`config.mk`:
```
export PLATFORM = asap7
export DESIGN_NAME = cam_dvp_capture_module_flat
export DESIGN_NICKNAME = d
export VERILOG_FILES = /design/src/rtl/cam_dvp_capture_module_if.sv /design/src/rtl/cam_dvp_capture_module.sv /design/src/flat_wrapper.sv
export SDC_FILE = /design/constraint.sdc
export NUM_CORES = 1
export LEC_CHECK = 0
export ABC_AREA = 1
export BUFFER_PORTS_ARGS = -buffer_cell BUFx4_ASAP7_75t_R
export CAP_MARGIN = 10
export CORE_MARGIN = 1
export CORE_UTILIZATION = 40
export CORNER = WC
export CTS_CLUSTER_SIZE = 20
export DETAILED_ROUTE_END_ITERATION = 7
export PLACE_DENSITY_LB_ADDON = 0.25
export SLEW_MARGIN = 15
export SYNTH_ARGS = -nofsm -noshare
export SYNTH_HDL_FRONTEND = slang
export SYNTH_SLANG_ARGS = --single-unit
```
`constraint.sdc`:
```
# times in ps, capacitances in fF
create_clock -name CLK -period 600 [get_ports CLK]
set_clock_uncertainty 10 [all_clocks]
set_input_delay 60 -clock CLK [delete_from_list [all_inputs] [get_ports CLK]]
set_output_delay 60 -clock CLK [all_outputs]
set_load 5 [all_outputs]
```
`src/rtl/cam_dvp_capture_module_if.sv`:
```
// DVP camera bus, frame-buffer write port and status for cam_dvp_capture_module.
// The optional statistics signals exist only when CAPTURE_STATS_EN is defined.
interface cam_dvp_capture_module_if;
  logic        cam_vsync;
  logic        cam_href;
  logic [7:0]  cam_data;
  logic        capture_en;
  logic        fifo_full;
  logic        err_clr;
  logic [15:0] pix_data;
  logic        pix_wr;
  logic        frame_start;
  logic        frame_done;
  logic        err_ovf;
  logic        err_odd;
  logic        err_geom;
`ifdef CAPTURE_STATS_EN
  logic [15:0] frame_cnt;
  logic [11:0] last_line_len;
  logic [10:0] last_frame_lines;

  modport master (
    output cam_vsync, cam_href, cam_data, capture_en, fifo_full, err_clr,
    input  pix_data, pix_wr, frame_start, frame_done, err_ovf, err_odd, err_geom,
    input  frame_cnt, last_line_len, last_frame_lines
  );
  modport slave (
    input  cam_vsync, cam_href, cam_data, capture_en, fifo_full, err_clr,
    output pix_data, pix_wr, frame_start, frame_done, err_ovf, err_odd, err_geom,
    output frame_cnt, last_line_len, last_frame_lines
  );
`else
  modport master (
    output cam_vsync, cam_href, cam_data, capture_en, fifo_full, err_clr,
    input  pix_data, pix_wr, frame_start, frame_done, err_ovf, err_odd, err_geom
  );
  modport slave (
    input  cam_vsync, cam_href, cam_data, capture_en, fifo_full, err_clr,
    output pix_data, pix_wr, frame_start, frame_done, err_ovf, err_odd, err_geom
  );
`endif
endinterface

```
`src/rtl/cam_dvp_capture_module.sv`:
```
// DVP camera capture: packs byte pairs into RGB565 words for the frame-buffer FIFO.
// Optional macro CAPTURE_STATS_EN adds frame/line statistics outputs.
module cam_dvp_capture_module #(
  parameter int unsigned SKIP_FRAMES = 10,
  parameter int unsigned H_PIXELS    = 1024,
  parameter int unsigned V_LINES     = 720
) (
  input logic                      CLK,
  input logic                      RSTn,
  cam_dvp_capture_module_if.slave  bus
);

  localparam int unsigned LINE_W  = 12;
  localparam int unsigned FRAME_W = 11;
  localparam int unsigned SKIP_W  = $clog2(SKIP_FRAMES + 2);

  localparam logic [1:0] ST_SKIP   = 2'd0;
  localparam logic [1:0] ST_WAIT   = 2'd1;
  localparam logic [1:0] ST_ACTIVE = 2'd2;

  logic [1:0]         state_q, state_d;
  logic               vsync_s1_q, vsync_s2_q, href_s1_q, href_s2_q;
  logic [7:0]         data_s1_q;
  logic [SKIP_W-1:0]  skip_cnt_q, skip_cnt_d;
  logic               phase_q, phase_d;
  logic [7:0]         hi_q, hi_d;
  logic [LINE_W-1:0]  line_len_q, line_len_d;
  logic [FRAME_W-1:0] frame_lines_q, frame_lines_d;
  logic [15:0]        pix_data_q, pix_data_d;
  logic               pix_wr_q, pix_wr_d;
  logic               frame_start_q, frame_start_d;
  logic               frame_done_q, frame_done_d;
  logic               err_ovf_q, err_ovf_d;
  logic               err_odd_q, err_odd_d;
  logic               err_geom_q, err_geom_d;
  logic               ovf_set, odd_set, geom_set;
  logic               vs_rise, vs_fall, href_rise, href_fall;
`ifdef CAPTURE_STATS_EN
  logic [15:0]        frame_cnt_q, frame_cnt_d;
  logic [LINE_W-1:0]  last_line_len_q, last_line_len_d;
  logic [FRAME_W-1:0] last_frame_lines_q, last_frame_lines_d;
`endif

  assign vs_rise   =  vsync_s1_q & ~vsync_s2_q;
  assign vs_fall   = ~vsync_s1_q &  vsync_s2_q;
  assign href_rise =  href_s1_q  & ~href_s2_q;
  assign href_fall = ~href_s1_q  &  href_s2_q;

  always_ff @(posedge CLK or negedge RSTn) begin
    if (!RSTn) begin
      state_q       <= ST_SKIP;
      vsync_s1_q    <= 1'b0;
      vsync_s2_q    <= 1'b0;
      href_s1_q     <= 1'b0;
      href_s2_q     <= 1'b0;
      data_s1_q     <= '0;
      skip_cnt_q    <= '0;
      phase_q       <= 1'b0;
      hi_q          <= '0;
      line_len_q    <= '0;
      frame_lines_q <= '0;
      pix_data_q    <= '0;
      pix_wr_q      <= 1'b0;
      frame_start_q <= 1'b0;
      frame_done_q  <= 1'b0;
      err_ovf_q     <= 1'b0;
      err_odd_q     <= 1'b0;
      err_geom_q    <= 1'b0;
`ifdef CAPTURE_STATS_EN
      frame_cnt_q        <= '0;
      last_line_len_q    <= '0;
      last_frame_lines_q <= '0;
`endif
    end else begin
      state_q       <= state_d;
      vsync_s1_q    <= bus.cam_vsync;
      vsync_s2_q    <= vsync_s1_q;
      href_s1_q     <= bus.cam_href;
      href_s2_q     <= href_s1_q;
      data_s1_q     <= bus.cam_data;
      skip_cnt_q    <= skip_cnt_d;
      phase_q       <= phase_d;
      hi_q          <= hi_d;
      line_len_q    <= line_len_d;
      frame_lines_q <= frame_lines_d;
      pix_data_q    <= pix_data_d;
      pix_wr_q      <= pix_wr_d;
      frame_start_q <= frame_start_d;
      frame_done_q  <= frame_done_d;
      err_ovf_q     <= err_ovf_d;
      err_odd_q     <= err_odd_d;
      err_geom_q    <= err_geom_d;
`ifdef CAPTURE_STATS_EN
      frame_cnt_q        <= frame_cnt_d;
      last_line_len_q    <= last_line_len_d;
      last_frame_lines_q <= last_frame_lines_d;
`endif
    end
  end

  // Frame sequencing, byte packing, geometry checks and sticky error flags.
  always_comb begin
    state_d       = state_q;
    skip_cnt_d    = skip_cnt_q;
    phase_d       = phase_q;
    hi_d          = hi_q;
    line_len_d    = line_len_q;
    frame_lines_d = frame_lines_q;
    pix_data_d    = pix_data_q;
    pix_wr_d      = 1'b0;
    frame_start_d = 1'b0;
    frame_done_d  = 1'b0;
    ovf_set       = 1'b0;
    odd_set       = 1'b0;
    geom_set      = 1'b0;
`ifdef CAPTURE_STATS_EN
    frame_cnt_d        = frame_cnt_q;
    last_line_len_d    = last_line_len_q;
    last_frame_lines_d = last_frame_lines_q;
`endif

    case (state_q)
      ST_SKIP: begin
        if (skip_cnt_q == SKIP_W'(SKIP_FRAMES)) begin
          state_d = ST_WAIT;
        end else if (vs_rise) begin
          skip_cnt_d = skip_cnt_q + SKIP_W'(1);
        end
      end
      ST_WAIT: begin
        if (vs_fall && bus.capture_en) begin
          state_d       = ST_ACTIVE;
          frame_start_d = 1'b1;
          frame_lines_d = '0;
        end
      end
      ST_ACTIVE: begin
        if (href_s1_q) begin
          phase_d = ~phase_q;
          if (!phase_q) begin
            hi_d = data_s1_q;
          end else begin
            // A word blocked by a full FIFO is lost but still occupies a line slot.
            line_len_d = line_len_q + LINE_W'(1);
            if (bus.fifo_full) begin
              ovf_set = 1'b1;
            end else begin
              pix_wr_d   = 1'b1;
              pix_data_d = {hi_q, data_s1_q};
            end
          end
        end
        if (href_rise) begin
          line_len_d = '0;
        end
        if (href_fall) begin
          odd_set       = phase_q;
          geom_set      = (line_len_q != LINE_W'(H_PIXELS));
          frame_lines_d = frame_lines_q + FRAME_W'(1);
`ifdef CAPTURE_STATS_EN
          last_line_len_d = line_len_q;
`endif
        end
        if (vs_rise) begin
          state_d      = ST_WAIT;
          frame_done_d = 1'b1;
          if (frame_lines_d != FRAME_W'(V_LINES)) begin
            geom_set = 1'b1;
          end
`ifdef CAPTURE_STATS_EN
          frame_cnt_d        = frame_cnt_q + 16'd1;
          last_frame_lines_d = frame_lines_d;
`endif
        end
      end
      default: state_d = ST_SKIP;
    endcase

    if (href_fall) begin
      phase_d = 1'b0;
    end

    err_ovf_d  = ovf_set  | (err_ovf_q  & ~bus.err_clr);
    err_odd_d  = odd_set  | (err_odd_q  & ~bus.err_clr);
    err_geom_d = geom_set | (err_geom_q & ~bus.err_clr);
  end

  assign bus.pix_data    = pix_data_q;
  assign bus.pix_wr      = pix_wr_q;
  assign bus.frame_start = frame_start_q;
  assign bus.frame_done  = frame_done_q;
  assign bus.err_ovf     = err_ovf_q;
  assign bus.err_odd     = err_odd_q;
  assign bus.err_geom    = err_geom_q;
`ifdef CAPTURE_STATS_EN
  assign bus.frame_cnt        = frame_cnt_q;
  assign bus.last_line_len    = last_line_len_q;
  assign bus.last_frame_lines = last_frame_lines_q;
`endif

endmodule

```
`src/flat_wrapper.sv`:
```
// flat-port wrapper written by rule: the top's interface ports become plain ports
module cam_dvp_capture_module_flat 
#(
  parameter int unsigned SKIP_FRAMES = 10,
  parameter int unsigned H_PIXELS    = 1024,
  parameter int unsigned V_LINES     = 720
)
  (CLK, RSTn, bus_cam_vsync, bus_cam_href, bus_cam_data, bus_capture_en, bus_fifo_full, bus_err_clr, bus_pix_data, bus_pix_wr, bus_frame_start, bus_frame_done, bus_err_ovf, bus_err_odd, bus_err_geom);
  cam_dvp_capture_module_if bus_i ();
  input logic CLK;
  input logic RSTn;
  input wire logic [$bits(bus_i.cam_vsync)-1:0] bus_cam_vsync;
  input wire logic [$bits(bus_i.cam_href)-1:0] bus_cam_href;
  input wire logic [$bits(bus_i.cam_data)-1:0] bus_cam_data;
  input wire logic [$bits(bus_i.capture_en)-1:0] bus_capture_en;
  input wire logic [$bits(bus_i.fifo_full)-1:0] bus_fifo_full;
  input wire logic [$bits(bus_i.err_clr)-1:0] bus_err_clr;
  output wire logic [$bits(bus_i.pix_data)-1:0] bus_pix_data;
  output wire logic [$bits(bus_i.pix_wr)-1:0] bus_pix_wr;
  output wire logic [$bits(bus_i.frame_start)-1:0] bus_frame_start;
  output wire logic [$bits(bus_i.frame_done)-1:0] bus_frame_done;
  output wire logic [$bits(bus_i.err_ovf)-1:0] bus_err_ovf;
  output wire logic [$bits(bus_i.err_odd)-1:0] bus_err_odd;
  output wire logic [$bits(bus_i.err_geom)-1:0] bus_err_geom;
  assign bus_i.cam_vsync = bus_cam_vsync;
  assign bus_i.cam_href = bus_cam_href;
  assign bus_i.cam_data = bus_cam_data;
  assign bus_i.capture_en = bus_capture_en;
  assign bus_i.fifo_full = bus_fifo_full;
  assign bus_i.err_clr = bus_err_clr;
  assign bus_pix_data = bus_i.pix_data;
  assign bus_pix_wr = bus_i.pix_wr;
  assign bus_frame_start = bus_i.frame_start;
  assign bus_frame_done = bus_i.frame_done;
  assign bus_err_ovf = bus_i.err_ovf;
  assign bus_err_odd = bus_i.err_odd;
  assign bus_err_geom = bus_i.err_geom;
  cam_dvp_capture_module #(.SKIP_FRAMES(SKIP_FRAMES), .H_PIXELS(H_PIXELS), .V_LINES(V_LINES)) u_core (.CLK(CLK), .RSTn(RSTn), .bus(bus_i));
endmodule
```
==> out/results.ini, run 1 <==
[flow_run]
cap_viol_max_count = 0

[sta]
holdWs_ps = 8.53
max_freq_ghz = 1.96
grt_setup_unrepaired = false
tns_ps = 0
setup_viol = 0
slew_headroom = 0.323
layout_worst_path_cycle_share = 0.849
hold_viol_final = 0
tightest_slew_ps = 216
finalMaxSlewViolations = 0
min_period_ps = 510

[route]
via_per_inst = 5.68
wire_per_inst_um = 1.46
m4_length_um = 49
route.vias.total = 3160
drt_iter0_markers = 37
routed_wl_um = 809
drc_errors = 0
drt.antenna.violating_nets = 0
dr.max_layer_used = M5
wl_m2_um = 318
drtPass1Iterations = 3
m3_length_um = 414

[finish]
diodes = 0
syn_to_final_growth_pct = 21.8
drive_gt1_frac = 0.245
nets = 485

[clock_network]
cts_inserted_buffers = 9
cts.sink_count = 72
htreeDepth = 3
clock_latency_ps = 91
clockBufferDepth = 2
holdBufCountCts = 22
root_buffer = BUFx4
cts_tree = built
cts_resized = 0
clk_pin_slew_ps = 34
cts_setup_buffers = 0

[synthesis]
ys_top_cells_by_count = DFFASRHQNx1 (72), INVx1 (64), NOR2x1 (43), NAND2x1 (32), AO21x1 (24)
synth_seq_cells = 72
syn_avg_cell_area_um2 = 0.148
synth.distinct_cells = 33
synth-main-ff-cell = DFFASRHQNx1
yosys.area.top_type_share = 0.533
synth.most_common_cell = DFFASRHQNx1
synthCells = 345
ys_seq_area_frac = 0.533
synth.area.top_cells = DFFASRHQNx1 (53%), NOR2x1 (7.3%), INVx1 (5.5%)
syn-cell-area_um2 = 51.2
yosys.area.top_type = DFFASRHQNx1
yosysWarnings = 1
postSynth.asyncResetShare = 1.00

[floorplanning]
die_w_um = 13.3
dieHeight_um = 13.3
pin_count = 37
core_um2 = 125
rows = 41
initial_utilization = 0.410
die-area_um2 = 177

[setup_path]
cp_top_family = simple AND/OR/NAND/NOR gates
cp_data_required_time_ps = 652
crit_path_end_kind = flop
setup.worst_path.class = flop to flop
timing.rr.end = u_core.bus.pix_data[8]$_DFFE_PN0P_
max_stage_delay_ps = 135
path_cells = NAND2x2, NOR2x2, NAND2x1, NOR2x2, NAND2x1, OA21x2
worst-path-max-fanout = 33
rrSetupSlack_ps = 90
slowest_stage = DFFASRHQNx1
rr_worst_depth = 6
arrival_ps = 562
cp-start-kind = flop
crit_buf_inv = 0
r2r-start = u_core.state_q[0]$_DFFE_PN0P_

[power_and_ir_drop]
sw_frac_of_total = 0.337
p_sw_w = 0.0000923
ir_worst_vdd_uv = 3100
combinationalPowerShare = 0.279
clockPowerShare = 0.260
powerDensity_nw_per_um2 = 4390
seq_power_share = 0.461
intPower_w = 0.000181
p_leak_nw = 566

[grt]
track_usage = 0.0607
grt_pass1_wl_um = 1390
grt_pass1_vias = 3037
grt_max_degree = 55
grt_overflow = 0

[min_path]
hp-class = primary input to asynchronous set/reset pin

[placed_design]
io_buffers = 36
dpl.hpwl_um = 594
place.gp.congestion = 0.508

[run_status]
outcome = complete, no violations

==> worst max-delay path by stage <==
stage | from | endpoint | slack [ps] | cells after the start
after floorplan | u_core.href_s1_q$_DFF_PN0_ | u_core.bus.err_geom$_DFF_PN0_ | 154 | 9
after global placement | u_core.state_q[0]$_DFFE_PN0P_ | u_core.bus.pix_data[11]$_DFFE_PN0P_ | 102 | 6
after detailed placement | u_core.state_q[0]$_DFFE_PN0P_ | u_core.bus.pix_data[9]$_DFFE_PN0P_ | 96 | 6
after CTS | u_core.state_q[0]$_DFFE_PN0P_ | u_core.bus.pix_data[8]$_DFFE_PN0P_ | 95 | 6
after global routing | u_core.state_q[0]$_DFFE_PN0P_ | u_core.bus.pix_data[8]$_DFFE_PN0P_ | 63 | 6
final | u_core.state_q[0]$_DFFE_PN0P_ | u_core.bus.pix_data[8]$_DFFE_PN0P_ | 90 | 6
==> cells in the final DEF, fill, tap and decap left out, types with 10 or more instances in the layout <==
cell type    instances
AND2x2              12
INVx1               64
NOR2x1              43
BUFx4               45
DFFASRHQNx1         72
AO32x1              10
BUFx2               25
AO21x1              24
TIEHIx1             72
NAND2x1             32
==> through the flow <==
stage               power (W)  std cells  utilization  area, um^2  worst slack, ps
floorplan            0.000191        416            -        54.3              154
global placement     0.000202        519        0.473        59.1              102
detailed placement   0.000203        519        0.473        59.1             95.9
CTS                  0.000276        556        0.499        62.3             94.7
global route         0.000285        556        0.499        62.3             63.4
finish               0.000274        556        0.499        62.3             90.4
==> cell type report <==
class | instances | area (um^2)
tie cells | 72 | 3.15
flip-flops and latches | 72 | 27.3
clock buffers | 13 | 1.44
inverters | 67 | 3.00
repair buffers | 59 | 5.35
fillers | 654 | 62.6
clock inverters | 2 | 0.160
multi-input cells | 189 | 19.6
well taps | 82 | 2.39
==> metal layers <==
metal | vias to the layer above | track usage
M3 | 108 | 0.122
M6 | 0 | 0
M7 | - | 0
M5 | 0 | 0.0199
M2 | 1770 | 0.131
M1 | 1251 | -
M4 | 31 | 0.0271
==> power by group through the flow <==
stage / Combinational (W) / Sequential (W) / Clock [W]
floorplan: 0.0000656 / 0.000125 / 0
global placement: 0.0000739 / 0.000128 / 0
detailed placement: 0.0000746 / 0.000128 / 0
CTS: 0.0000767 / 0.000126 / 0.0000728
global route: 0.0000809 / 0.000128 / 0.0000764
finish: 0.0000764 / 0.000126 / 0.0000712
==> logic make-up (layout without fill, tap and decap cells) <==
| family | count (synthesis) | in the layout | synth area share |
|---|---|---|---|
| DFF | 72 | 72 | 0.533 |
| buffers and inverters | 83 | 141 | 0.0843 |
| and+or+nand+nor | 120 | 120 | 0.228 |
| AOI/OAI and AO/OA | 62 | 62 | 0.132 |
| xor gates and xnor gates | 7 | 7 | 0.0219 |
| other | 1 | 72 | 0.000854 |
==> state kept, by name, indices dropped and copies added (netlist names), 2 cells and up <==
| name | flops |
|---|---|
| u_core.data_s1_q | 8 |
| u_core.skip_cnt_q | 4 |
| u_core.line_len_q | 12 |
| u_core.bus.pix_data | 16 |
| u_core.hi_q | 8 |
| u_core.state_q | 2 |
| u_core.frame_lines_q | 11 |
No activity file was read; power rests on OpenSTA's default activity.
==> inputs of run 2 (changes only) <==
--- a/config.mk
+++ b/config.mk
@@ -5,7 +5,7 @@
 export SDC_FILE = /design/constraint.sdc
 export NUM_CORES = 1
 export LEC_CHECK = 0
-export ABC_AREA = 1
+export ABC_AREA = 0
 export BUFFER_PORTS_ARGS = -buffer_cell BUFx4_ASAP7_75t_R
 export CAP_MARGIN = 10
 export CORE_MARGIN = 1
==> constraint.sdc (replaced) <==
# times in ps, capacitances in fF
create_clock -name CLK -period 460 [get_ports CLK]
set_clock_uncertainty 10 [all_clocks]
set_input_delay 46 -clock CLK [delete_from_list [all_inputs] [get_ports CLK]]
set_output_delay 46 -clock CLK [all_outputs]
set_load 5 [all_outputs]
==> run 2 against run 1 <==
  * Cell count is 0.90% higher
  * Clock power grew 35%
  * Highest routed layer unchanged
  * Die area fell by 3.9%
==> out/results.ini, run 2 <==
[route]
via_per_inst = 6.04
wire_per_inst_um = 1.53
routed_wl_um = 858
route.vias.total = 3391
drt.antenna.violating_nets = 0
drtPass1Iterations = 4
drt_iter0_markers = 36
drc_errors = 0

[placed_design]
dpl.hpwl_um = 615
dpl-instance-area_um2 = 58.7
dp.cells = 507
place.gp.congestion = 0.513
io_buffers = 36

[min_path]
hp-class = primary input to flop

[finish]
largest_reg_flops = 16
diodes = 0
final_cell_mix = DFFASRHQNx1 (72), TIEHIx1 (72), BUFx2 (56)
drive_gt1_frac = 0.347
nets = 491
syn_to_final_growth_pct = 29.3
utilization = 0.531
final_cell_count_no_fill = 561
fin_area_um2 = 63.2

[grt]
grt_pass1_wl_um = 1430
track_usage = 0.0657
grt_max_degree = 43
grt_overflow = 0
grt_pass1_vias = 3208

[clock_network]
clockBufferDepth = 2
cts_setup_buffers = 0
clk_pin_slew_ps = 38
htreeDepth = 3
cts.sink_count = 72
holdBufCountCts = 27
clock_latency_ps = 94
cts_inserted_buffers = 9
root_buffer = BUFx4
cts_tree = built

[synthesis]
ys_seq_area_frac = 0.558
syn-cell-area_um2 = 48.9
ys_top_cells_by_count = DFFASRHQNx1 (72), INVx1 (37), NAND2x1 (32), OA21x2 (28), AO21x1 (19)
syn_avg_cell_area_um2 = 0.157
postSynth.asyncResetShare = 1.00
yosysWarnings = 1
yosys.area.top_type_share = 0.558
synth-main-ff-cell = DFFASRHQNx1
synth.most_common_cell = DFFASRHQNx1
synthCells = 311
synth.distinct_cells = 34
synth_seq_cells = 72
yosys.area.top_type = DFFASRHQNx1
synth.area.top_cells = DFFASRHQNx1 (56%), OA21x2 (5.8%), NAND2x1 (5.7%)

[power_and_ir_drop]
p_leak_nw = 622
powerDensity_nw_per_um2 = 5950
total_power_w = 0.000376
ir_worst_vdd_uv = 3660

[sta]
tightest_slew_ps = 136
grt_setup_unrepaired = false
max_freq_ghz = 2.24
setup_viol = 0
slew_headroom = 0.574
min_period_ps = 447
finalMaxSlewViolations = 0
holdWs_ps = 4.00
hold_viol_final = 0
layout_worst_path_cycle_share = 0.971

[floorplanning]
die-area_um2 = 170
initial_utilization = 0.411
pin_count = 37
rows = 40
dieHeight_um = 13.1
die_w_um = 13.1
core_um2 = 119

[flow_run]
cap_viol_max_count = 0

[setup_path]
worst-path-max-fanout = 7
setup.worst_path.class = flop to flop
cp-start-kind = flop
arrival_ps = 500
crit_path_end_kind = flop
cp_data_required_time_ps = 514

[run_status]
outcome = complete, no violations

[run 2: cell count changes in the layout (fill, tap and decap cells not counted), moves of 6 or more]
cell and delta:
OR3x1 +10, OA21x2 +19, BUFx2 +31, OAI21x1 +10
NAND3x1 -7, NOR2x1 -33, AND5x1 +6, AO32x1 -10
INVx1 -27
[run 2: report_power, final]
part,internal [W],total [W],switching (W)
Combinational,0.0000549,0.000111,0.0000557
Clock,0.0000439,0.0000962,0.0000522
Sequential,0.000148,0.000169,0.0000210
[run 2: worst paths after layout]
path,slack [ps],startpoint,endpoint,cells past startpoint
worst max-delay path,13,u_core.frame_lines_q[3]$_DFFE_PN0P_,u_core.frame_lines_q[9]$_DFFE_PN0P_,5
max in group asynchronous,374,RSTn,u_core.frame_lines_q[3]$_DFFE_PN0P_,4
min in group asynchronous,19,RSTn,u_core.bus.pix_data[6]$_DFFE_PN0P_,4
worst min-delay path,4,bus_fifo_full,u_core.bus.err_ovf$_DFF_PN0_,4
worst min register to register,76,u_core.hi_q[7]$_DFFE_PN0P_,u_core.hi_q[7]$_DFFE_PN0P_,1
worst max register to register,13,u_core.frame_lines_q[3]$_DFFE_PN0P_,u_core.frame_lines_q[9]$_DFFE_PN0P_,5
[run 2: cell families after synthesis]
logic type	Yosys count	synth area share
simple gates	106	0.203
compound gates	77	0.169
flops	72	0.558
buf+inv	51	0.0549
xor+xnor	4	0.0131
other cells	1	0.000895
[run 2: worst max-delay path: stages (launching register included)]
cell and delay, ps:
DFFASRHQNx1 96, OR4x1 73, OR5x2 107, OR4x1 70
OA21x2 46, NOR2x2 15
[run 2: metal layers]
layer | part of all wire | track usage | routed length, um | vias up
M1 | - | - | - | 1308
M2 | 0.39 | 0.143 | 332 | 1926
M3 | 0.51 | 0.132 | 436 | 136
M4 | 0.084 | 0.0333 | 72 | 21
M5 | 0.019 | 0.0152 | 16 | 0
M6 | 0 | 0 | 0 | 0
M7 | 0 | 0 | 0 | -
[run 2: cell type report]
type / count / area [um^2]
clock buffer: 12 / 1.34
clock inverter: 4 / 0.335
fill: 639 / 55.8
inverter: 40 / 1.79
multi-input combinational: 187 / 18.9
sequential: 72 / 27.3
tap: 80 / 2.33
tie: 72 / 3.15
timing repair buffer: 94 / 8.09
[run 2: stage by stage]
stage                     worst slack (ps)  setup TNS (ps)
after floorplan                      -6.63           -6.63
after global placement                22.5               0
after detailed placement              16.9               0
after CTS                             13.4               0
after global routing                  5.62               0
final                                 13.4               0
==> inputs of run 3 (changes only) <==
--- a/config.mk
+++ b/config.mk
@@ -8,6 +8,7 @@
 export ABC_AREA = 0
 export BUFFER_PORTS_ARGS = -buffer_cell BUFx4_ASAP7_75t_R
 export CAP_MARGIN = 10
+export CORE_ASPECT_RATIO = 0.7
 export CORE_MARGIN = 1
 export CORE_UTILIZATION = 40
 export CORNER = WC
==> run 3 against run 2 <==
  * Via count barely moved
  * Global-route usage down 0.12 points
  * Clock power increased by 2%
  * Power up 0.90%
  * Setup slack got worse by 1.4 ps
  * First-iteration DRC count is 67% higher
  * Design area rose by 0.78%
  * Sequential power about the same
  * Die area grew 0.42%
  * Sequential share of layout area fell by 0.34 points
  * Critical path type unchanged
  * Critical endpoint unchanged
  * Largest power group unchanged
  * Highest routed layer unchanged
==> out/results.ini, run 3 (synthesis gave the netlist of run 2 again) <==
[sta]
tightest_slew_ps = 134
hold_viol_final = 0
grt_setup_unrepaired = false
max_freq_ghz = 2.23
finalMaxSlewViolations = 0
holdWs_ps = 11.3
min_period_ps = 448
slew_headroom = 0.582
layout_worst_path_cycle_share = 0.974
setup_viol = 0

[setup_path]
rrSetupSlack_ps = 12
cp_top_family = simple AND/OR/NAND/NOR gates
max_stage_delay_ps = 107
setup.worst_path.class = flop to flop
critPathCapture = u_core.frame_lines_q[9]$_DFFE_PN0P_
slowest_stage = OR5x2
timing.rr.end = u_core.frame_lines_q[9]$_DFFE_PN0P_
rr_worst_depth = 5
cp-start-kind = flop
path_cells = OR4x1, OR5x2, OR4x1, OA21x2, NOR2x2
crit_path_end_kind = flop
worst-path-max-fanout = 7
crit_cells = 5
crit_buf_inv = 0
crit_top_cell = OR4x1
r2r-start = u_core.frame_lines_q[3]$_DFFE_PN0P_
arrival_ps = 502
startpoint = u_core.frame_lines_q[3]$_DFFE_PN0P_
cp_data_required_time_ps = 514

[power_and_ir_drop]
combinationalPowerShare = 0.301
ir_worst_vdd_uv = 1860
p_sw_w = 0.000135
clockPowerShare = 0.257
seq_power_share = 0.442
powerDensity_nw_per_um2 = 5960
total_power_w = 0.000380
p_leak_nw = 637
sw_frac_of_total = 0.356
intPower_w = 0.000244

[clock_network]
clock_latency_ps = 93
cts_tree = built
clockBufferDepth = 2
clk_pin_slew_ps = 37
cts_inserted_buffers = 9
htreeDepth = 3
cts.sink_count = 72
root_buffer = BUFx4

[floorplanning]
core_um2 = 117
initial_utilization = 0.416
rows = 33
pin_count = 37
die-area_um2 = 171
die_w_um = 15.2
dieHeight_um = 11.2

[finish]
diodes = 0
final_cell_count_no_fill = 550
largest_reg_flops = 16
drive_gt1_frac = 0.351
nets = 494
final_cell_mix = DFFASRHQNx1 (72), TIEHIx1 (72), BUFx2 (56)
utilization = 0.542
syn_to_final_growth_pct = 30.3

[grt]
grt_overflow = 0
grt_max_degree = 72
track_usage = 0.0645
grt_pass1_wl_um = 1400
grt_pass1_vias = 3095

[placed_design]
place.gp.congestion = 0.555
dpl.hpwl_um = 617
io_buffers = 36
dp.cells = 493

[route]
routed_wl_um = 871
via_per_inst = 6.16
route.vias.total = 3390
drt_iter0_markers = 60
wire_per_inst_um = 1.58
drt.antenna.violating_nets = 0
drtPass1Iterations = 3
drc_errors = 0

[run_status]
outcome = complete, no violations

[min_path]
hp-class = primary input to asynchronous set/reset pin

[flow_run]
cap_viol_max_count = 0

-- run 3: cell count changes in the layout (fill, tap and decap cells not counted) --
cell	before	now
BUFx3	0	1
INVx4	1	0
BUFx8	2	1
INVx6	0	2
INVx5	1	2
BUFx16f	0	2
CKINVDCx5p33	0	1
INVx3	2	1
BUFx6f	2	1
-- run 3: area by class of cell --
class	count	area [um^2]
fillers	611	53.7
flip-flops and latches	72	27.3
multi-input cells	187	18.9
repair buffers	97	8.75
tie cells	72	3.15
well taps	66	1.92
inverters	40	1.79
clock buffers	10	1.09
clock inverters	6	0.831
-- run 3: worst min-delay path: cells and delay by family --
family                 cells  cell delay (ps)
buffers and inverters      4              113
-- run 3: worst min path at each step --
| stage | slack (ps) | to | cells past startpoint | start |
|---|---|---|---|---|
| after floorplan | 8 | u_core.bus.err_geom$_DFF_PN0_ | 0 | RSTn |
| after global placement | 55 | u_core.data_s1_q[4]$_DFF_PN0_ | 1 | bus_cam_data[4] |
| after detailed placement | 55 | u_core.data_s1_q[6]$_DFF_PN0_ | 1 | bus_cam_data[6] |
| after CTS | 0.2 | u_core.vsync_s1_q$_DFF_PN0_ | 3 | bus_cam_vsync |
| after global routing | 7 | u_core.line_len_q[6]$_DFFE_PN0P_ | 4 | RSTn |
| final | 11 | u_core.line_len_q[10]$_DFFE_PN0P_ | 4 | RSTn |
-- run 3: through the flow --
step                      TNS, ps  cell area, um^2  setup slack (ps)
after CTS                       0             62.2              11.2
final                           0             63.7              12.0
after detailed placement        0             58.3              15.7
after floorplan             -6.63             52.0             -6.63
after global placement          0             58.3              20.4
after global routing            0             63.7              1.42
-- run 3: repair_timing --
action | 4_1_cts | 5_1_grt
endpoints found under the hold margin | 44 | 20
hold buffers | 28 | 11
resized for setup | 0 | 0
setup buffers | 0 | 0
-- run 3: metal layers --
metal	vias to the layer above	routed length [um]	global-route usage	part of all wire
M7	-	0	0	0
M3	157	400	0.118	0.46
M4	38	66	0.0244	0.076
M5	0	30	0.0226	0.034
M6	0	0	0	0
M1	1314	-	-	-
M2	1881	374	0.153	0.43
-- run 3: power groups by stage --
stage          clock (W)  sequential [W]  combinational (W)
2_1_floorplan          0        0.000171          0.0000798
3_3_place_gp           0        0.000171           0.000108
3_5_place_dp           0        0.000171           0.000109
4_1_cts        0.0000991        0.000168           0.000112
5_1_grt         0.000104        0.000170           0.000119
6_report       0.0000977        0.000168           0.000114
